Note: the PDK is modified. The flow below ran on IHP SG13G2 with a modified .lib file, in which the cells' delays, pin capacitances and power were randomly rescaled. The results are therefore not those of the original IHP SG13G2. The other PDK files (.lef, .gds, wire RC) are unchanged.

**config.mk**
```make
export PLATFORM = ihp-sg13g2
export DESIGN_NAME = pipe_hazard_ctrl
export DESIGN_NICKNAME = d
export VERILOG_FILES = /design/src/rtl/pipe_hazard_ctrl.sv
export SDC_FILE = /design/constraint.sdc
export NUM_CORES = 1
export LEC_CHECK = 0
export BUFFER_PORTS_ARGS = -buffer_cell sg13g2_buf_2
export CAP_MARGIN = 10
export CORE_MARGIN = 20
export CORE_UTILIZATION = 51
export DETAILED_ROUTE_END_ITERATION = 8
export HOLD_SLACK_MARGIN = 0.05
export LIB_FILES = /design/modified/sg13g2_stdcell_typ_1p20V_25C.lib
export PLACE_DENSITY = 0.89
export SLEW_MARGIN = 20
export SYNTH_ARGS = -nofsm -noshare
export SYNTH_HDL_FRONTEND = slang
export SYNTH_SLANG_ARGS = --single-unit
```
**constraint.sdc**
```tcl
create_clock -name clk -period 1.3 [get_ports clk]
set_input_delay 0.13 -clock clk [delete_from_list [all_inputs] [get_ports clk]]
set_output_delay 0.13 -clock clk [all_outputs]
set_load 0.02 [all_outputs]
```
**src/rtl/pipe_hazard_ctrl.sv**
```systemverilog
// Pipeline control for the 5-stage CPU.
// Covers load-use stalls, EX-stage redirects, multi-cycle stack ops and
// memory-busy freezes. It also keeps saturating stall and flush counters.
module pipe_hazard_ctrl #(
   parameter int REG_W     = 5,
   parameter int STACK_LAT = 2,
   parameter int CNT_W     = 16
) (
   input  logic             clk,
   input  logic             rst_n,
   input  logic [REG_W-1:0] id_rs,
   input  logic [REG_W-1:0] id_rt,
   input  logic             id_rs_used,
   input  logic             id_rt_used,
   input  logic             ex_mem_read,
   input  logic [REG_W-1:0] ex_dest_reg,
   input  logic             ex_branch_taken,
   input  logic             ex_call,
   input  logic             ex_ret,
   input  logic             ex_pop,
   input  logic             mem_busy,
   input  logic             clear_counts,
   output logic             pc_stall,
   output logic             ifid_stall,
   output logic             ifid_flush,
   output logic             idex_stall,
   output logic             idex_bubble,
   output logic             exmem_stall,
   output logic             exmem_bubble,
   output logic             redirect,
   output logic             busy_state,
   output logic [CNT_W-1:0] stall_count,
   output logic [CNT_W-1:0] flush_count
);

   localparam int SCNT_W = $clog2(STACK_LAT + 1);
   // Number of extra STACK cycles after the entry cycle. A latency of 1 never enters STACK.
   localparam logic [SCNT_W-1:0] SCNT_INIT = (STACK_LAT >= 2) ? SCNT_W'(STACK_LAT - 2) : '0;

   typedef enum logic {RUN = 1'b0, STACK = 1'b1} state_t;

   state_t            state_q, state_d;
   logic [SCNT_W-1:0] scnt_q, scnt_d;
   logic [CNT_W-1:0]  stall_cnt_q, stall_cnt_d;
   logic [CNT_W-1:0]  flush_cnt_q, flush_cnt_d;

   logic hz, stack_op, redir_op;
   logic c_pc_stall, c_ifid_stall, c_ifid_flush, c_idex_stall;
   logic c_idex_bubble, c_exmem_stall, c_exmem_bubble, c_redirect;

   // Register 0 is hardwired, so it can never cause a load-use hazard.
   assign hz = ex_mem_read && (ex_dest_reg != '0) &&
               ((id_rs_used && (id_rs == ex_dest_reg)) ||
                (id_rt_used && (id_rt == ex_dest_reg)));
   assign stack_op = ex_call | ex_ret | ex_pop;
   assign redir_op = ex_call | ex_ret;

   // Next-state and control decode. Priority: mem_busy, then stack op, then branch, then hazard.
   always_comb begin
      state_d        = state_q;
      scnt_d         = scnt_q;
      c_pc_stall     = 1'b0;
      c_ifid_stall   = 1'b0;
      c_ifid_flush   = 1'b0;
      c_idex_stall   = 1'b0;
      c_idex_bubble  = 1'b0;
      c_exmem_stall  = 1'b0;
      c_exmem_bubble = 1'b0;
      c_redirect     = 1'b0;
      if (mem_busy) begin
         c_pc_stall    = 1'b1;
         c_ifid_stall  = 1'b1;
         c_idex_stall  = 1'b1;
         c_exmem_stall = 1'b1;
      end else begin
         case (state_q)
            RUN: begin
               if (stack_op) begin
                  if (STACK_LAT == 1) begin
                     // A single-cycle stack op releases immediately.
                     c_redirect    = redir_op;
                     c_ifid_flush  = redir_op;
                     c_idex_bubble = redir_op;
                  end else begin
                     c_pc_stall     = 1'b1;
                     c_ifid_stall   = 1'b1;
                     c_idex_stall   = 1'b1;
                     c_exmem_bubble = 1'b1;
                     scnt_d         = SCNT_INIT;
                     state_d        = STACK;
                  end
               end else if (ex_branch_taken) begin
                  c_redirect    = 1'b1;
                  c_ifid_flush  = 1'b1;
                  c_idex_bubble = 1'b1;
               end else if (hz) begin
                  c_pc_stall    = 1'b1;
                  c_ifid_stall  = 1'b1;
                  c_idex_bubble = 1'b1;
               end
            end
            STACK: begin
               if (scnt_q != '0) begin
                  c_pc_stall     = 1'b1;
                  c_ifid_stall   = 1'b1;
                  c_idex_stall   = 1'b1;
                  c_exmem_bubble = 1'b1;
                  scnt_d         = scnt_q - SCNT_W'(1);
               end else begin
                  // Release cycle: the op moves on to MEM. Call and ret also redirect the PC.
                  state_d       = RUN;
                  c_redirect    = redir_op;
                  c_ifid_flush  = redir_op;
                  c_idex_bubble = redir_op;
               end
            end
            default: state_d = RUN;
         endcase
      end
   end

   // While reset is held, every control output is forced low.
   assign pc_stall     = rst_n & c_pc_stall;
   assign ifid_stall   = rst_n & c_ifid_stall;
   assign ifid_flush   = rst_n & c_ifid_flush;
   assign idex_stall   = rst_n & c_idex_stall;
   assign idex_bubble  = rst_n & c_idex_bubble;
   assign exmem_stall  = rst_n & c_exmem_stall;
   assign exmem_bubble = rst_n & c_exmem_bubble;
   assign redirect     = rst_n & c_redirect;
   assign busy_state   = (state_q == STACK);
   assign stall_count  = stall_cnt_q;
   assign flush_count  = flush_cnt_q;

   // Saturating perf counters. A clear takes priority over an increment.
   always_comb begin
      stall_cnt_d = stall_cnt_q;
      flush_cnt_d = flush_cnt_q;
      if (clear_counts) begin
         stall_cnt_d = '0;
         flush_cnt_d = '0;
      end else begin
         if (pc_stall && !(&stall_cnt_q)) stall_cnt_d = stall_cnt_q + CNT_W'(1);
         if (redirect && !(&flush_cnt_q)) flush_cnt_d = flush_cnt_q + CNT_W'(1);
      end
   end

   // State, stack counter and perf counter registers.
   always_ff @(posedge clk or negedge rst_n) begin
      if (!rst_n) begin
         state_q     <= RUN;
         scnt_q      <= '0;
         stall_cnt_q <= '0;
         flush_cnt_q <= '0;
      end else begin
         state_q     <= state_d;
         scnt_q      <= scnt_d;
         stall_cnt_q <= stall_cnt_d;
         flush_cnt_q <= flush_cnt_d;
      end
   end

endmodule

```
**ihp-sg13g2_excerpts/config.mk**
```make
# Excerpt of ihp-sg13g2/config.mk
# A value set with ?= is a default, which the design's own settings replace.
export DONT_USE_CELLS += \
sg13g2_lgcp_1 \
sg13g2_sighold \
sg13g2_slgcp_1 \
sg13g2_dfrbp_2
export IO_PLACER_V ?= Metal2
export IO_PLACER_H ?= Metal3
export MIN_ROUTING_LAYER    ?= Metal2
export MAX_ROUTING_LAYER    ?= Metal5
```
**ihp-sg13g2_excerpts/tech.lef**
```lef
# Excerpt of ihp-sg13g2/lef/sg13g2_tech.lef
LAYER Metal1
  TYPE ROUTING ;
  DIRECTION HORIZONTAL ;
  PITCH 0.42 ;
  WIDTH 0.16 ;
END Metal1
LAYER Metal2
  TYPE ROUTING ;
  DIRECTION VERTICAL ;
  PITCH 0.48 ;
  WIDTH 0.20 ;
END Metal2
LAYER Metal3
  TYPE ROUTING ;
  DIRECTION HORIZONTAL ;
  PITCH 0.42 ;
  WIDTH 0.20 ;
END Metal3
LAYER Metal4
  TYPE ROUTING ;
  DIRECTION VERTICAL ;
  PITCH 0.48 ;
  WIDTH 0.20 ;
END Metal4
LAYER Metal5
  TYPE ROUTING ;
  DIRECTION HORIZONTAL ;
  PITCH 0.42 ;
  WIDTH 0.20 ;
END Metal5
# Excerpt of ihp-sg13g2/lef/sg13g2_stdcell.lef
SITE CoreSite
  CLASS CORE ;
  SIZE 0.48 BY 3.78 ;
END CoreSite
```
**ihp-sg13g2_excerpts/setRC.tcl**
```tcl
# Excerpt of ihp-sg13g2/setRC.tcl
# kohm/um and pF/um, for estimates until the routed wires are extracted.
set_layer_rc -layer Metal2 -resistance 2.53519E-03 -capacitance 1.69121E-04
set_layer_rc -layer Metal3 -resistance 1.54329E-03 -capacitance 1.82832E-04
set_layer_rc -layer Metal4 -resistance 6.31424E-04 -capacitance 1.66454E-04
set_layer_rc -layer Metal5 -resistance 6.84051E-04 -capacitance 8.57431E-05
set_wire_rc -signal -resistance 2.07259E-03 -capacitance 1.73072E-04
set_wire_rc -clock -resistance 2.48603E-03 -capacitance 1.44812E-04
```
**ihp-sg13g2_excerpts/modified/cells.lib**
```liberty
/* Modified .lib (not the original IHP SG13G2 values) */
/* Excerpt of the modified library that the flow read. Cells: for some kinds of gate, the type with
   the most instances after synthesis (run 1). It also covers part of the worst setup path after
   synthesis (run 1). Some of that path's arcs have their delay table, with only the index points
   near the path's slews and loads. Of an arc's conditions, only those that set its delay on the
   path are kept. The other tables are samples, cut to their first index points. Everything else is
   left out. */
/* /design/modified/sg13g2_stdcell_typ_1p20V_25C.lib (modified) */
library (sg13g2_stdcell_typ_1p20V_25C) {
  delay_model : table_lookup;
  capacitive_load_unit (1,pf);
  leakage_power_unit : "1pW";
  time_unit : "1ns";
  voltage_unit : "1V";
  nom_voltage : 1.2;
  power_lut_template (POWER_7x7ds1) {
    variable_1 : input_transition_time;
    variable_2 : total_output_net_capacitance;
  }
  lu_table_template (TIMING_DELAY_7x7ds1) {
    variable_1 : input_net_transition;
    variable_2 : total_output_net_capacitance;
  }
  power_lut_template (passive_POWER_7x1ds1) {
    variable_1 : input_transition_time;
  }
  cell (sg13g2_a21o_1) {
    area : 12.7008;
    pin (X) {
      direction : "output";
      function : "((A1*A2)+B1)";
      max_capacitance : 0.3;
      timing () {
        related_pin : "A2";
        timing_sense : positive_unate;
        timing_type : combinational;
        when : "!B1";
        cell_rise (TIMING_DELAY_7x7ds1) {
          index_1 ("0.0966, 0.174");
          index_2 ("0.001, 0.0234");
          values ( \
            "0.101403, 0.162473", \
            "0.122267, 0.184278" \
          );
        }
      }
    }
    pin (A1) {
      direction : "input";
      capacitance : 0.00296216;
      rise_capacitance : 0.00295388;
      fall_capacitance : 0.00297046;
    }
    pin (A2) {
      direction : "input";
      capacitance : 0.00306;
      rise_capacitance : 0.00310802;
      fall_capacitance : 0.00301198;
    }
    pin (B1) {
      direction : "input";
      capacitance : 0.00286848;
      rise_capacitance : 0.0029386;
      fall_capacitance : 0.00279837;
    }
  }
  cell (sg13g2_a21oi_1) {
    area : 9.072;
    cell_leakage_power : 93.8711;
    pin (Y) {
      direction : "output";
      function : "!((A1*A2)+B1)";
      max_capacitance : 0.3;
    }
    pin (A1) {
      direction : "input";
      capacitance : 0.00328517;
      rise_capacitance : 0.00325465;
      fall_capacitance : 0.00331569;
    }
    pin (A2) {
      direction : "input";
      capacitance : 0.00332394;
      rise_capacitance : 0.00337444;
      fall_capacitance : 0.00327344;
    }
    pin (B1) {
      direction : "input";
      capacitance : 0.00313734;
      rise_capacitance : 0.00321419;
      fall_capacitance : 0.00306049;
    }
  }
  cell (sg13g2_and2_1) {
    area : 9.072;
    cell_leakage_power : 121.097;
    pin (X) {
      direction : "output";
      function : "(A*B)";
      max_capacitance : 0.3;
      timing () {
        related_pin : "A";
        timing_sense : positive_unate;
        timing_type : combinational;
        cell_rise (TIMING_DELAY_7x7ds1) {
          index_1 ("0.0186, 0.0966, 0.174");
          index_2 ("0.001, 0.0234");
          values ( \
            "0.0470712, 0.0959082", \
            "0.0699259, 0.119454", \
            "0.0849238, 0.135038" \
          );
        }
      }
    }
    pin (A) {
      direction : "input";
      capacitance : 0.00368671;
      rise_capacitance : 0.00368934;
      fall_capacitance : 0.00368407;
    }
    pin (B) {
      direction : "input";
      capacitance : 0.00367737;
      rise_capacitance : 0.00375477;
      fall_capacitance : 0.00359997;
    }
  }
  cell (sg13g2_buf_1) {
    area : 7.2576;
    cell_leakage_power : 50.7458;
    pin (X) {
      direction : "output";
      function : "A";
      max_capacitance : 0.3;
      timing () {
        related_pin : "A";
        timing_sense : positive_unate;
        timing_type : combinational;
        cell_rise (TIMING_DELAY_7x7ds1) {
          index_1 ("0.0186, 0.0966, 0.174");
          index_2 ("0.001, 0.0234, 0.039");
          values ( \
            "0.0472159, 0.109549, 0.150946", \
            "0.0788256, 0.141767, 0.183231", \
            "0.0985986, 0.16224, 0.203626" \
          );
        }
      }
    }
    pin (A) {
      direction : "input";
      capacitance : 0.00242183;
      rise_capacitance : 0.00245322;
      fall_capacitance : 0.00239043;
    }
  }
  cell (sg13g2_dfrbpq_1) {
    area : 48.9888;
    cell_leakage_power : 296.099;
    pin (Q) {
      direction : "output";
      function : "IQ";
      max_capacitance : 0.3;
      timing () {
        related_pin : "CLK";
        timing_sense : non_unate;
        timing_type : rising_edge;
        cell_rise (TIMING_DELAY_7x7ds1) {
          index_1 ("0.0186, 0.0966, 0.174");
          index_2 ("0.0234, 0.039");
          values ( \
            "0.190538, 0.22779", \
            "0.223344, 0.260695", \
            "0.245315, 0.282657" \
          );
        }
      }
    }
    pin (CLK) {
      direction : "input";
      capacitance : 0.00290816;
      rise_capacitance : 0.00311782;
      fall_capacitance : 0.00266357;
      internal_power () {
        rise_power (passive_POWER_7x1ds1) {
          index_1 ("0.0186, 0.0966, 0.174");
          values ( \
            "0.00762229, 0.00735574, 0.00737396" \
          );
        }
      }
    }
    pin (D) {
      direction : "input";
      capacitance : 0.0014906;
      rise_capacitance : 0.00148001;
      fall_capacitance : 0.00150121;
    }
    pin (RESET_B) {
      direction : "input";
      capacitance : 0.00534099;
      rise_capacitance : 0.00535142;
      fall_capacitance : 0.0053323;
    }
    ff (IQ,IQN) {
      clear : "RESET_B'";
      clocked_on : "CLK";
      next_state : "D";
    }
  }
  cell (sg13g2_inv_1) {
    area : 5.4432;
    cell_leakage_power : 60.4831;
    pin (Y) {
      direction : "output";
      function : "!(A)";
      max_capacitance : 0.3;
      timing () {
        related_pin : "A";
        timing_sense : negative_unate;
        timing_type : combinational;
        cell_rise (TIMING_DELAY_7x7ds1) {
          index_1 ("0.0186, 0.0966, 0.174");
          index_2 ("0.001, 0.0234");
          values ( \
            "0.0148066, 0.0611258", \
            "0.02868, 0.0917129", \
            "0.0356107, 0.115942" \
          );
        }
      }
    }
    pin (A) {
      direction : "input";
      capacitance : 0.00387106;
      rise_capacitance : 0.00394092;
      fall_capacitance : 0.00380121;
    }
  }
  cell (sg13g2_mux2_1) {
    area : 18.144;
    cell_leakage_power : 204.461;
    pin (X) {
      direction : "output";
      function : "(!S*A0)+(S*A1)";
      max_capacitance : 0.3;
      timing () {
        related_pin : "A0";
        timing_sense : positive_unate;
        timing_type : combinational;
        cell_rise (TIMING_DELAY_7x7ds1) {
          index_1 ("0.0186, 0.0966");
          index_2 ("0.001, 0.0234, 0.039");
          values ( \
            "0.0653205, 0.123709, 0.160411", \
            "0.0946831, 0.153347, 0.190128" \
          );
        }
      }
    }
    pin (A0) {
      direction : "input";
      capacitance : 0.00347569;
      rise_capacitance : 0.00352876;
      fall_capacitance : 0.0034226;
    }
    pin (A1) {
      direction : "input";
      capacitance : 0.00360576;
      rise_capacitance : 0.00365862;
      fall_capacitance : 0.0035529;
    }
    pin (S) {
      direction : "input";
      capacitance : 0.00631289;
      rise_capacitance : 0.00637074;
      fall_capacitance : 0.00625504;
    }
  }
  cell (sg13g2_nand3_1) {
    area : 9.072;
    cell_leakage_power : 77.5945;
    pin (Y) {
      direction : "output";
      function : "!(A*B*C)";
      max_capacitance : 0.3;
      timing () {
        related_pin : "B";
        timing_sense : negative_unate;
        timing_type : combinational;
        cell_fall (TIMING_DELAY_7x7ds1) {
          index_1 ("0.0966, 0.174, 0.3294");
          index_2 ("0.001, 0.0234, 0.039");
          values ( \
            "0.0697848, 0.196297, 0.278551", \
            "0.0848645, 0.224058, 0.307747", \
            "0.105197, 0.271504, 0.361691" \
          );
        }
      }
      internal_power () {
        related_pin : "C";
        rise_power (POWER_7x7ds1) {
          index_1 ("0.0186, 0.0966");
          index_2 ("0.001, 0.0234, 0.039");
          values ( \
            "0.00216538, 0.00217636, 0.00213988", \
            "0.00196991, 0.00207812, 0.00207278" \
          );
        }
      }
    }
    pin (A) {
      direction : "input";
      capacitance : 0.00296616;
      rise_capacitance : 0.00300321;
      fall_capacitance : 0.00292911;
    }
    pin (B) {
      direction : "input";
      capacitance : 0.00309977;
      rise_capacitance : 0.00320836;
      fall_capacitance : 0.00299119;
    }
    pin (C) {
      direction : "input";
      capacitance : 0.00306855;
      rise_capacitance : 0.00319326;
      fall_capacitance : 0.00294383;
    }
  }
  cell (sg13g2_nor2_1) {
    area : 7.2576;
    cell_leakage_power : 38.974;
    pin (Y) {
      direction : "output";
      function : "!(A+B)";
      max_capacitance : 0.3;
    }
    pin (A) {
      direction : "input";
      capacitance : 0.00304068;
      rise_capacitance : 0.00301218;
      fall_capacitance : 0.00306918;
    }
    pin (B) {
      direction : "input";
      capacitance : 0.00291906;
      rise_capacitance : 0.00299277;
      fall_capacitance : 0.00284534;
    }
  }
  cell (sg13g2_nor2_2) {
    area : 10.8864;
    pin (Y) {
      direction : "output";
      function : "!(A+B)";
      max_capacitance : 0.3;
      timing () {
        related_pin : "B";
        timing_sense : negative_unate;
        timing_type : combinational;
        cell_rise (TIMING_DELAY_7x7ds1) {
          index_1 ("0.0186, 0.0966, 0.174");
          index_2 ("0.001, 0.0234");
          values ( \
            "0.0282654, 0.0903787", \
            "0.0469423, 0.12125", \
            "0.0565529, 0.147068" \
          );
        }
      }
    }
    pin (A) {
      direction : "input";
      capacitance : 0.00580332;
      rise_capacitance : 0.0057576;
      fall_capacitance : 0.00584904;
    }
    pin (B) {
      direction : "input";
      capacitance : 0.00560432;
      rise_capacitance : 0.00575112;
      fall_capacitance : 0.00545751;
    }
  }
  cell (sg13g2_nor4_2) {
    area : 21.7728;
    pin (Y) {
      direction : "output";
      function : "!(A+B+C+D)";
      max_capacitance : 0.6;
      timing () {
        related_pin : "B";
        timing_sense : negative_unate;
        timing_type : combinational;
        cell_rise (TIMING_DELAY_7x7ds1) {
          index_1 ("0.0186, 0.0966, 0.174, 0.3294");
          index_2 ("0.001, 0.0468");
          values ( \
            "0.0968258, 0.3469", \
            "0.119913, 0.371196", \
            "0.134938, 0.390519", \
            "0.155642, 0.42716" \
          );
        }
      }
    }
    pin (A) {
      direction : "input";
      capacitance : 0.00575888;
      rise_capacitance : 0.00569235;
      fall_capacitance : 0.0058254;
    }
    pin (B) {
      direction : "input";
      capacitance : 0.00571716;
      rise_capacitance : 0.00569981;
      fall_capacitance : 0.0057345;
    }
    pin (C) {
      direction : "input";
      capacitance : 0.00567206;
      rise_capacitance : 0.00570015;
      fall_capacitance : 0.00564397;
    }
    pin (D) {
      direction : "input";
      capacitance : 0.00553397;
      rise_capacitance : 0.00571868;
      fall_capacitance : 0.00534926;
    }
  }
  cell (sg13g2_o21ai_1) {
    area : 9.072;
    cell_leakage_power : 101.312;
    pin (Y) {
      direction : "output";
      function : "!((A1+A2)*B1)";
      max_capacitance : 0.3;
      timing () {
        related_pin : "A1";
        timing_sense : negative_unate;
        timing_type : combinational;
        cell_rise (TIMING_DELAY_7x7ds1) {
          index_1 ("0.0186, 0.0966");
          index_2 ("0.001, 0.0234");
          values ( \
            "0.046789, 0.156539", \
            "0.0667438, 0.179222" \
          );
        }
      }
    }
    pin (A1) {
      direction : "input";
      capacitance : 0.00374242;
      rise_capacitance : 0.00384524;
      fall_capacitance : 0.0036396;
    }
    pin (A2) {
      direction : "input";
      capacitance : 0.00370807;
      rise_capacitance : 0.00391557;
      fall_capacitance : 0.00350056;
    }
    pin (B1) {
      direction : "input";
      capacitance : 0.00356269;
      rise_capacitance : 0.00366258;
      fall_capacitance : 0.0034628;
    }
  }
  cell (sg13g2_or2_1) {
    area : 9.072;
    cell_leakage_power : 87.3202;
    pin (X) {
      direction : "output";
      function : "(A+B)";
      max_capacitance : 0.3;
      timing () {
        related_pin : "A";
        timing_sense : positive_unate;
        timing_type : combinational;
        cell_rise (TIMING_DELAY_7x7ds1) {
          index_1 ("0.0186, 0.0966");
          index_2 ("0.001, 0.0234, 0.039");
          values ( \
            "0.0603124, 0.130905, 0.177378", \
            "0.100078, 0.17123, 0.21776" \
          );
        }
      }
    }
    pin (A) {
      direction : "input";
      capacitance : 0.00254281;
      rise_capacitance : 0.00253308;
      fall_capacitance : 0.00255254;
    }
    pin (B) {
      direction : "input";
      capacitance : 0.00236603;
      rise_capacitance : 0.00241943;
      fall_capacitance : 0.00231263;
    }
  }
  cell (sg13g2_xor2_1) {
    area : 14.5152;
    cell_leakage_power : 144.157;
    pin (X) {
      direction : "output";
      function : "(A^B)";
      max_capacitance : 0.3;
      timing () {
        related_pin : "A";
        timing_sense : non_unate;
        timing_type : combinational;
        cell_rise (TIMING_DELAY_7x7ds1) {
          index_1 ("0.0186, 0.0966, 0.174");
          index_2 ("0.001, 0.0234");
          values ( \
            "0.0581389, 0.18876", \
            "0.0864662, 0.221529", \
            "0.103801, 0.249114" \
          );
        }
      }
      internal_power () {
        related_pin : "B";
        rise_power (POWER_7x7ds1) {
          index_1 ("0.0186, 0.0966");
          index_2 ("0.001, 0.0234, 0.039");
          values ( \
            "0.00712469, 0.00670488, 0.00648784", \
            "0.00642598, 0.00637032, 0.00623009" \
          );
        }
      }
    }
    pin (A) {
      direction : "input";
      capacitance : 0.00672197;
      rise_capacitance : 0.00680197;
      fall_capacitance : 0.00664195;
    }
    pin (B) {
      direction : "input";
      capacitance : 0.00600866;
      rise_capacitance : 0.00610362;
      fall_capacitance : 0.00591371;
    }
  }
}
```
(results with the modified .lib)
# [The excerpt's cells in the synthesized netlist (run 1)]
[synth_cells_by_type] lib_cell="dfrbpq_1" count=35 area_um2=1714.6
[synth_cells_by_type] lib_cell="nor2_1" count=24 area_um2=174.2
[synth_cells_by_type] lib_cell="nand3_1" count=22 area_um2=199.6
[synth_cells_by_type] lib_cell="inv_1" count=19 area_um2=103.4
[synth_cells_by_type] lib_cell="xor2_1" count=17 area_um2=246.8
[synth_cells_by_type] lib_cell="a21oi_1" count=13 area_um2=117.9
[synth_cells_by_type] lib_cell="a21o_1" count=11 area_um2=139.7
[synth_cells_by_type] lib_cell="and2_1" count=10 area_um2=90.7
[synth_cells_by_type] lib_cell="mux2_1" count=6 area_um2=108.9
[synth_cells_by_type] lib_cell="buf_1" count=6 area_um2=43.5
[synth_cells_by_type] lib_cell="nor4_2" count=4 area_um2=87.1
[synth_cells_by_type] lib_cell="o21ai_1" count=4 area_um2=36.3
[synth_cells_by_type] lib_cell="nor2_2" count=1 area_um2=10.9
[synth_cells_by_type] lib_cell="or2_1" count=1 area_um2=9.1
[synth_cells_by_type] lib_cell="other types (14)" count=62 area_um2=682.2
[synth_cells_by_type] lib_cell="all cells" count=235 area_um2=3764.8

# [Cell delays on the worst setup path before layout (run 1)]
# No wires, ideal clock.
[synth_path_start] path_type="reg-to-reg" launch_clock_arrival_ns=0.0000
[synth_path_arcs] lib_cell="dfrbpq_1" pins="CLK -> Q" edges="rise -> rise" in_slew_ns=0.0000 fanout=6 load_pF=0.0368 arc_delay_ns=0.2148 out_arrival_ns=0.2148
[synth_path_arcs] lib_cell="nand4_1" pins="C -> Y" edges="rise -> fall" in_slew_ns=0.1350 fanout=3 load_pF=0.0143 arc_delay_ns=0.1973 out_arrival_ns=0.4120
[synth_path_arcs] lib_cell="nor2_2" pins="B -> Y" edges="fall -> rise" in_slew_ns=0.1734 fanout=5 load_pF=0.0165 arc_delay_ns=0.1191 out_arrival_ns=0.5311
[synth_path_arcs] lib_cell="nand3_1" pins="B -> Y" edges="rise -> fall" in_slew_ns=0.1000 fanout=5 load_pF=0.0205 arc_delay_ns=0.1812 out_arrival_ns=0.7124
[synth_path_arcs] lib_cell="nor4_2" pins="B -> Y" edges="fall -> rise" in_slew_ns=0.1715 fanout=2 load_pF=0.0063 arc_delay_ns=0.1640 out_arrival_ns=0.8764
[synth_path_arcs] lib_cell="a21o_1" pins="A2 -> X" edges="rise -> rise" in_slew_ns=0.1129 fanout=1 load_pF=0.0032 arc_delay_ns=0.1120 out_arrival_ns=0.9883
[synth_path_arcs] lib_cell="a21oi_1" pins="A1 -> Y" edges="rise -> fall" in_slew_ns=0.0264 fanout=1 load_pF=0.0015 arc_delay_ns=0.0383 out_arrival_ns=1.0267
[synth_capture] arrival_ns=1.0267 required_ns=1.1932 slack_ns=0.1666

(results with the modified .lib)
==> metrics.txt, run 1 <==
Clock Latency Late Sink=0.22 ns; hold-fix buffers at CTS=0; first-pass GRT wire length=12.8 mm; fin cells=336; Tightest Hold Check Type=input pin to flop; most frequent cells in the layout=buf_2 (72), dfrbpq_1 (34), buf_1 (30); register area=1720 sq um; Metal3 routed WL=3.22 mm; final worst slack=0.0800 ns; row cnt=22; drt wl/cell=24.0 microns; Synthesized Nets=261; Reg2Reg Setup Slack=0.11 ns; commonest non-fill, non-tap cell in the layout=buf_2; crit path cell chain=nor2b_2 -> a21oi_1 -> o21ai_1 -> o21ai_1 -> buf_2 -> buf_4 -> buf_2; register bit count reported by yosys=35; Peak Freq=820 MHz; IO buf count=66; worst vdd ir=2960 uV; antenna violations before repair=0; Worst Skew=0.00460 ns; DIE HEIGHT=126 microns; worst r2r src=stall_count[3]; tap cells=0; Layout area overhead=25.0%; Critical-path top delay cell=dfrbpq_2; final instance area=4700 sq um; starting density of the core=0.530; area of the multi-input gates=1870 sq um; critical path required time=1.17 ns; Power Density=387 nW/um^2; Pins Over Slew Limit=0; r2r worst-path depth=7; WL Metal2=4.65 mm; pin count of the biggest net entering global routing=9; relative slew slack=0.913; drt pass-1 iters=4; CP arrival=1.09 ns; Worst-path clk slew=0.04 ns; Buf/Inv on CP=3; DRT iter0 DRCs=84; hold path depth=2; core area=7110 sq um; Hold Crit Start=clear_counts; # DRC=0; sequential share of power=0.584; Syn Inst Count=235; routed via count=1995; Routed Metal4 length=184 microns; nets=359; Worst setup EP type=output pin; Max Cap Viol=0; final-report hold violation count=0; CTS Buf Count=9; Comb power frac=0.155; kind of cell adding the most delay to the critical path=buffers and inverters; total negative slack=0 ns; Yosys cell types=28; Worst R2R End=stall_count[1]; post-synthesis sequential area ratio=0.455; Root Buffer=buf_4; Internal=1.34 mW; Startpoint Class=flop; placed cells=320; Clock Sinks=35; Final ANT Viol Nets=0; hold endpoint=stall_count[0]; placed cell areas=4490 sq um; Synth Cell Area=3760 sq um; routed vias/inst=5.94; worst-path maximum fanout=8; sw frac=0.262; Final setup viols=0; RD Place Congestion=0.513; detailed placer's ending HPWL=6.55 mm; Syn Area/Cell=16.0 sq um; NetSw=476 uW; # fillers=363; Max Root-Sink Buffers=2; Place WS=-0.00654 ns; total track usage=0.0731; vias in the first global route=1950; Die ar.=15900 sq um; synth warn=1; Leakage=120 nW; ratio of cells with drive above 1 in the final layout=0.274; diode count=0; Clock Power Share=0.262; Final Cycle Share=0.938; Final min period=1.22 ns; drt total wl=8.06 mm; H-tree depth=3; TritonCTS clock tree=done; pins over their fanout limit=0; Slew @ Worst Pin=0.219 ns; Congestion Overflow GR=0; status=finished clean; CP peak stage delay=0.19 ns; kind of critical path=flop to output pin; die width=126 microns; Top Ports=67
==> cell usage after synthesis, drive strengths merged <==
library cell	number	area, sq um
nand2	6	43.5
or2	1	9.07
a21o	11	140
nor2	25	185
nand3	22	200
a21oi	13	118
nand2b	2	18.1
xnor2	8	116
mux2	6	109
and3	2	25.4
and2	10	90.7
a22oi	1	10.8
and4	4	58.1
nor3	7	70.8
buf	11	94.3
nor4	8	131
a221oi	2	29.0
nand4	14	152
dfrbpq	35	1710
inv	19	103
xor2	17	247
nor2b	7	63.5
o21ai	4	36.3
==> registers in the layout, indices dropped and copies added, names as in the netlist <==
name	flops
busy_state	1
stall_count	16
flush_count	16
scnt_q	2
==> power by group through the flow <==
stage          Combinational (mW)  Sequential, mW  Clock, mW
6_report                    0.281            1.06      0.477
3_3_place_gp                0.261            1.07          0
2_1_floorplan               0.145            1.08          0
5_1_grt                     0.309            1.07      0.545
3_5_place_dp                0.272            1.07          0
4_1_cts                     0.276            1.06      0.496
==> worst max-delay path by stage <==
stage               slack [ns]  cells past startpoint              end           start
floorplan                 0.17                      6  stall_count[13]  stall_count[0]
global placement          0.10                      9  stall_count[10]  ex_dest_reg[2]
detailed placement      -0.007                      8   stall_count[6]  ex_dest_reg[0]
CTS                      0.009                      7       ifid_stall      busy_state
global route             -0.01                      8   flush_count[6]      busy_state
finish                    0.08                      7       ifid_stall      busy_state
==> cells by family after synthesis <==
group | count (synthesis) | share of synthesized area
and+or+nand+nor | 108 | 0.278
DFF | 35 | 0.455
AOI/OAI and AO/OA | 31 | 0.0887
buffers and inverters | 30 | 0.0525
xor gates and xnor gates | 25 | 0.0964
muxes | 6 | 0.0289
==> worst register-to-register path, stage delays in order, from the launching register on <==
cell and delay (ns):
dfrbpq_1 0.19, nand4_1 0.21, nor3_2 0.13, nand4_1 0.12
buf_1 0.16, buf_1 0.10, nand3_1 0.05, mux2_1 0.13
==> per-stage QoR <==
step | hold slack, ns | utilization | total power, mW
finish | 0.0754 | 0.662 | 1.82
global route | 0.0624 | 0.662 | 1.92
CTS | 0.0604 | 0.658 | 1.83
detailed placement | 0.230 | 0.632 | 1.34
global placement | 0.231 | 0.632 | 1.33
floorplan | 0.213 | - | 1.23
==> area by class of cell <==
| cell class | instances | share of cell area |
|---|---|---|
| Clock buffer | 14 | 0.0374 |
| Inverter | 19 | 0.0224 |
| Timing Repair Buffer | 98 | 0.179 |
| Sequential cell | 35 | 0.365 |
| Multi-Input combinational cell | 170 | 0.397 |
==> what timing repair did <==
| action | 4_1_cts | 5_1_grt |
|---|---|---|
| setup endpoints to repair | 2 | 6 |
| pin swaps | 1 | 1 |
| gates resized for setup | 2 | 4 |
| setup buffers | 1 | 1 |
| gates cloned | 0 | 0 |
==> metal layers <==
metal	up-vias	global-route usage	share of wire
Metal5	-	0	0.00087
Metal4	2	0.00240	0.023
Metal3	41	0.102	0.40
Metal2	915	0.202	0.58
Metal1	1037	-	-
Power figures use the tool's default switching activity.
==> run 2: changes to the inputs <==
==> constraint.sdc (replaced) <==
create_clock -name clk -period 1.56 [get_ports clk]
set_input_delay 0.156 -clock clk [delete_from_list [all_inputs] [get_ports clk]]
set_output_delay 0.156 -clock clk [all_outputs]
set_load 0.02 [all_outputs]
(results with the modified .lib)
==> metrics.txt, run 2 (same netlist as run 1, synthesis figures left out) <==
detailed placer's ending HPWL=6.44 mm; Buf/Inv on CP=2; row cnt=22; Worst setup EP type=flop; starting density of the core=0.530; pin count of the biggest net entering global routing=9; CTS Buf Count=9; Top Ports=67; worst vdd ir=2170 uV; CP peak stage delay=0.23 ns; RSZ-0062 raised after global routing=no; Die ar.=15900 sq um; Worst-path clk slew=0.04 ns; hold-fix buffers at CTS=0; register area=1710 sq um; drt pass-1 iters=4; DIE HEIGHT=126 microns; busiest grt layer=Metal2; vias in the first global route=1935; Hold Slack=0.0928 ns; crit path cell chain=nand4_1 -> nor3_2 -> nand4_1 -> buf_1 -> buf_1 -> and4_1 -> a21o_1 -> a21oi_1; Power Density=327 nW/um^2; Metal4 Use GR=0.00689; drt wl/cell=24.2 microns; Clock Latency Late Sink=0.22 ns; routed vias/inst=5.75; worst-path maximum fanout=7; post-CTS sizing=0; total track usage=0.0714; # DRC=0; IO buf count=66; relative slew slack=0.847; hold endpoint=stall_count[0]; Total Power=1.50 mW; Metal3 routed WL=3.04 mm; final worst slack=0.205 ns; Final ANT Viol Nets=0; r2r worst-path depth=8; Tightest Hold Check Type=input pin to flop; Slew @ Worst Pin=0.384 ns; Place WS=0.173 ns; Reg2Reg Setup Slack=0.21 ns; kind of critical path=flop to flop; Worst Skew=0.00557 ns; Layout area overhead=22.4%; first-pass GRT wire length=12.4 mm; Max Cap Viol=0; Startpoint Class=flop; core area=7110 sq um; hold path depth=2; Critical-path top delay cell=nand4_1; # fillers=371; kind of cell adding the most delay to the critical path=simple AND/OR/NAND/NOR gates; Worst R2R End=stall_count[3]; ratio of cells with drive above 1 in the final layout=0.269; critical path required time=1.67 ns; Routed Metal4 length=298 microns; TritonCTS clock tree=done; H-tree depth=3; final-report hold violation count=0; die width=126 microns; Final Cycle Share=0.869; Hold Crit Start=clear_counts; pins over their fanout limit=0; Congestion Overflow GR=0; Pins Over Slew Limit=0; worst r2r src=stall_count[0]; Setup Fix Bufs, Post-CTS=0; Max Root-Sink Buffers=2; antenna violations before repair=0; nets=347; Metal3 GRT Util=0.0998; tap cells=0; diode count=0; commonest non-fill, non-tap cell in the layout=buf_2; DRT iter0 DRCs=101; Metal2 Use GR=0.192; status=finished clean; CP arrival=1.47 ns; most frequent cells in the layout=buf_2 (71), dfrbpq_1 (35), nor2_1 (24); Clock Sinks=35; Final setup viols=0; Final min period=1.35 ns; area of the multi-input gates=1850 sq um; Peak Freq=738 MHz; RD Place Congestion=0.526; total negative slack=0 ns; WL Metal2=4.47 mm; Leakage=123 nW; Crit path depth=8; Root Buffer=buf_4; drt total wl=7.84 mm; routed via count=1862
[run 2: report_power, final]
group,switching (mW),internal (mW)
combinational,0.142,0.0785
clock,0.223,0.174
sequential,0.0239,0.863
total,0.388,1.12
[run 2: layout make-up]
type	count	area share
timing repair buffer	86	0.165
sequential	35	0.372
multi-input combinational	170	0.402
clock buffer	14	0.0382
inverter	19	0.0224
[run 2: how the worst max path moves through the flow]
stage,slack (ns),endpoint,from
after floorplan,0.43,stall_count[13],stall_count[0]
after global placement,0.22,stall_count[1],ex_dest_reg[2]
after detailed placement,0.17,stall_count[15],ex_dest_reg[0]
after CTS,0.21,ifid_stall,busy_state
after global routing,0.10,pc_stall,busy_state
final,0.21,stall_count[3],stall_count[0]
[run 2: layer usage]
layer	part of all wire	vias to the layer above
Metal1	-	1018
Metal2	0.57	797
Metal3	0.39	45
Metal4	0.038	2
Metal5	0.0042	-
[run 2: per-stage QoR]
step	instances	util	area [sq um]
5_1_grt	324	0.648	4610
3_5_place_dp	310	0.624	4430
4_1_cts	324	0.648	4610
2_1_floorplan	235	-	3760
3_3_place_gp	310	0.624	4430
6_report	324	0.648	4610
[run 2: worst reg2reg max path, stage by stage (launching register included)]
cell      delay (ns)
dfrbpq_1        0.22
nand4_1         0.23
nor3_2          0.20
nand4_1         0.13
buf_1           0.14
buf_1           0.11
and4_1          0.08
a21o_1          0.10
a21oi_1         0.05
==> run 3: changes to the inputs <==
--- a/config.mk
+++ b/config.mk
@@ -5,14 +5,15 @@
 export SDC_FILE = /design/constraint.sdc
 export NUM_CORES = 1
 export LEC_CHECK = 0
+export ABC_CLOCK_PERIOD_IN_PS = 1110
 export BUFFER_PORTS_ARGS = -buffer_cell sg13g2_buf_2
 export CAP_MARGIN = 10
 export CORE_MARGIN = 20
-export CORE_UTILIZATION = 51
+export CORE_UTILIZATION = 48
 export DETAILED_ROUTE_END_ITERATION = 8
 export HOLD_SLACK_MARGIN = 0.05
 export LIB_FILES = /design/modified/sg13g2_stdcell_typ_1p20V_25C.lib
-export PLACE_DENSITY = 0.89
+export PLACE_DENSITY = 0.88
 export SLEW_MARGIN = 20
 export SYNTH_ARGS = -nofsm -noshare
 export SYNTH_HDL_FRONTEND = slang
==> constraint.sdc (replaced) <==
create_clock -name clk -period 1.11 [get_ports clk]
set_input_delay 0.111 -clock clk [delete_from_list [all_inputs] [get_ports clk]]
set_output_delay 0.111 -clock clk [all_outputs]
set_load 0.02 [all_outputs]
(results with the modified .lib)
==> metrics.txt, run 3 (same netlist as run 1, synthesis figures left out) <==
die width=129 microns; Layout area overhead=41.0%; DIE HEIGHT=129 microns; Pins Over Slew Limit=0; Die ar.=16500 sq um; drt total wl=9.28 mm; CTS Buf Count=9; final instance area=5310 sq um; routed vias/inst=5.73; worst vdd ir=2900 uV; Metal4 Use GR=0; failing checks=setup timing; Final ANT Viol Nets=0; RD Place Congestion=0.519; antenna violations before repair=0; Slew @ Worst Pin=0.218 ns; Routed Metal4 length=388 microns; Peak Freq=863 MHz; Metal3 routed WL=3.53 mm; most frequent cells in the layout=buf_2 (81), buf_1 (55), dfrbpq_1 (31); CP arrival=1.26 ns; Root Buffer=buf_4; Metal2 Use GR=0.204; worst r2r src=stall_count[3]; final-report hold violation count=0; first-pass GRT wire length=13.4 mm; nets=405; crit path cell chain=nand4_1 -> buf_2 -> nor3_2 -> buf_2 -> and4_2 -> nor4_2 -> a21o_1 -> a21oi_1; Final Cycle Share=1.04; diode count=0; commonest non-fill, non-tap cell in the layout=buf_2; RSZ-0062 raised after global routing=yes; Final setup viols=23; Power Density=429 nW/um^2; # DRC=0; relative slew slack=0.913; Leakage=109 nW; Clock Latency Late Sink=0.22 ns; tap cells=0; total track usage=0.0746; critical path required time=1.21 ns; TritonCTS clock tree=done; Worst setup EP type=flop; busiest grt layer=Metal2; core area=7340 sq um; WL Metal2=5.37 mm; Top Ports=67; starting density of the core=0.513; kind of critical path=flop to flop; ratio of cells with drive above 1 in the final layout=0.338; DRT iter0 DRCs=147; row cnt=22; status=finished with violations; Startpoint Class=flop; pin count of the biggest net entering global routing=9; final worst slack=-0.0491 ns; drt pass-1 iters=4; detailed placer's ending HPWL=6.78 mm; routed via count=2189; Buf/Inv on CP=2; drt wl/cell=24.3 microns; Clock Sinks=35; IO buf count=66; Final min period=1.16 ns; Tightest Hold Check Type=input pin to async pin; placed cell areas=4690 sq um; CP peak stage delay=0.18 ns; Max Cap Viol=0; Hold Slack=0.0915 ns; pins over their fanout limit=0; Critical-path top delay cell=and4_2; crit-path most repeated cell=buf_2; Congestion Overflow GR=0; CP startpoint=stall_count[3]; Max Root-Sink Buffers=2; # fillers=337; kind of cell adding the most delay to the critical path=simple AND/OR/NAND/NOR gates; vias in the first global route=2080; worst-path maximum fanout=6; Metal3 GRT Util=0.107; H-tree depth=3; Worst Skew=0.00633 ns; Worst-path clk slew=0.04 ns
-- run 3: changes by cell type in the layout (fill, tap and decap cells not counted), moves of 3 or more --
cell      before  now
nor3_2         1    5
buf_1         19   55
dfrbpq_2       0    4
dfrbpq_1      35   31
buf_2         71   81
nor2_2         1    4
nor3_1         6    2
nor2_1        24   21
buf_8          1   10
-- run 3: what timing repair did --
item | 4_1_cts | 5_1_grt
endpoints found under the hold margin | 1 | 0
hold buffers | 1 | 0
pin swaps | 8 | 25
gates resized for setup | 9 | 34
setup endpoints to repair | 14 | 33
cloned | 0 | 0
setup buffers | 13 | 13
-- run 3: final timing paths --
path	to	slack, ns	cells past startpoint
setup / recovery	stall_count[13]	-0.05	8
hold / removal	scnt_q[0]	0.09	1
setup reg to reg	stall_count[13]	-0.05	8
hold reg to reg	scnt_q[1]	0.27	2
max in group asynchronous	flush_count[4]	0.53	3
min in group clk	busy_state	0.10	2
-- run 3: where the power goes --
| part | internal (mW) | switching, mW |
|---|---|---|
| clock | 0.245 | 0.323 |
| combinational | 0.198 | 0.273 |
| sequential | 1.22 | 0.0229 |
-- run 3: area by class of cell --
| type | count | area, sq um | area share |
|---|---|---|---|
| Clock buffer | 14 | 176 | 0.0332 |
| Inverter | 19 | 109 | 0.0205 |
| Multi-Input combinational cell | 170 | 1930 | 0.364 |
| Sequential cell | 35 | 1720 | 0.324 |
| Timing Repair Buffer | 144 | 1370 | 0.258 |
-- run 3: through the flow --
step	utilization	setup WS, ns	std cells	TNS [ns]	power (mW)
after global routing	0.723	-0.108	382	-2.47	2.38
after global placement	0.638	-0.0480	344	-0.337	1.58
after floorplan	-	-0.0111	235	-0.0111	1.44
after CTS	0.686	0.000871	372	0	2.22
final	0.723	-0.0491	382	-0.451	2.28
after detailed placement	0.638	-0.123	344	-0.949	1.60
-- run 3: routing by layer --
| layer | vias up | part of all wire |
|---|---|---|
| Metal5 | - | 0 |
| Metal1 | 1135 | - |
| Metal4 | 0 | 0.042 |
| Metal3 | 66 | 0.38 |
| Metal2 | 988 | 0.58 |
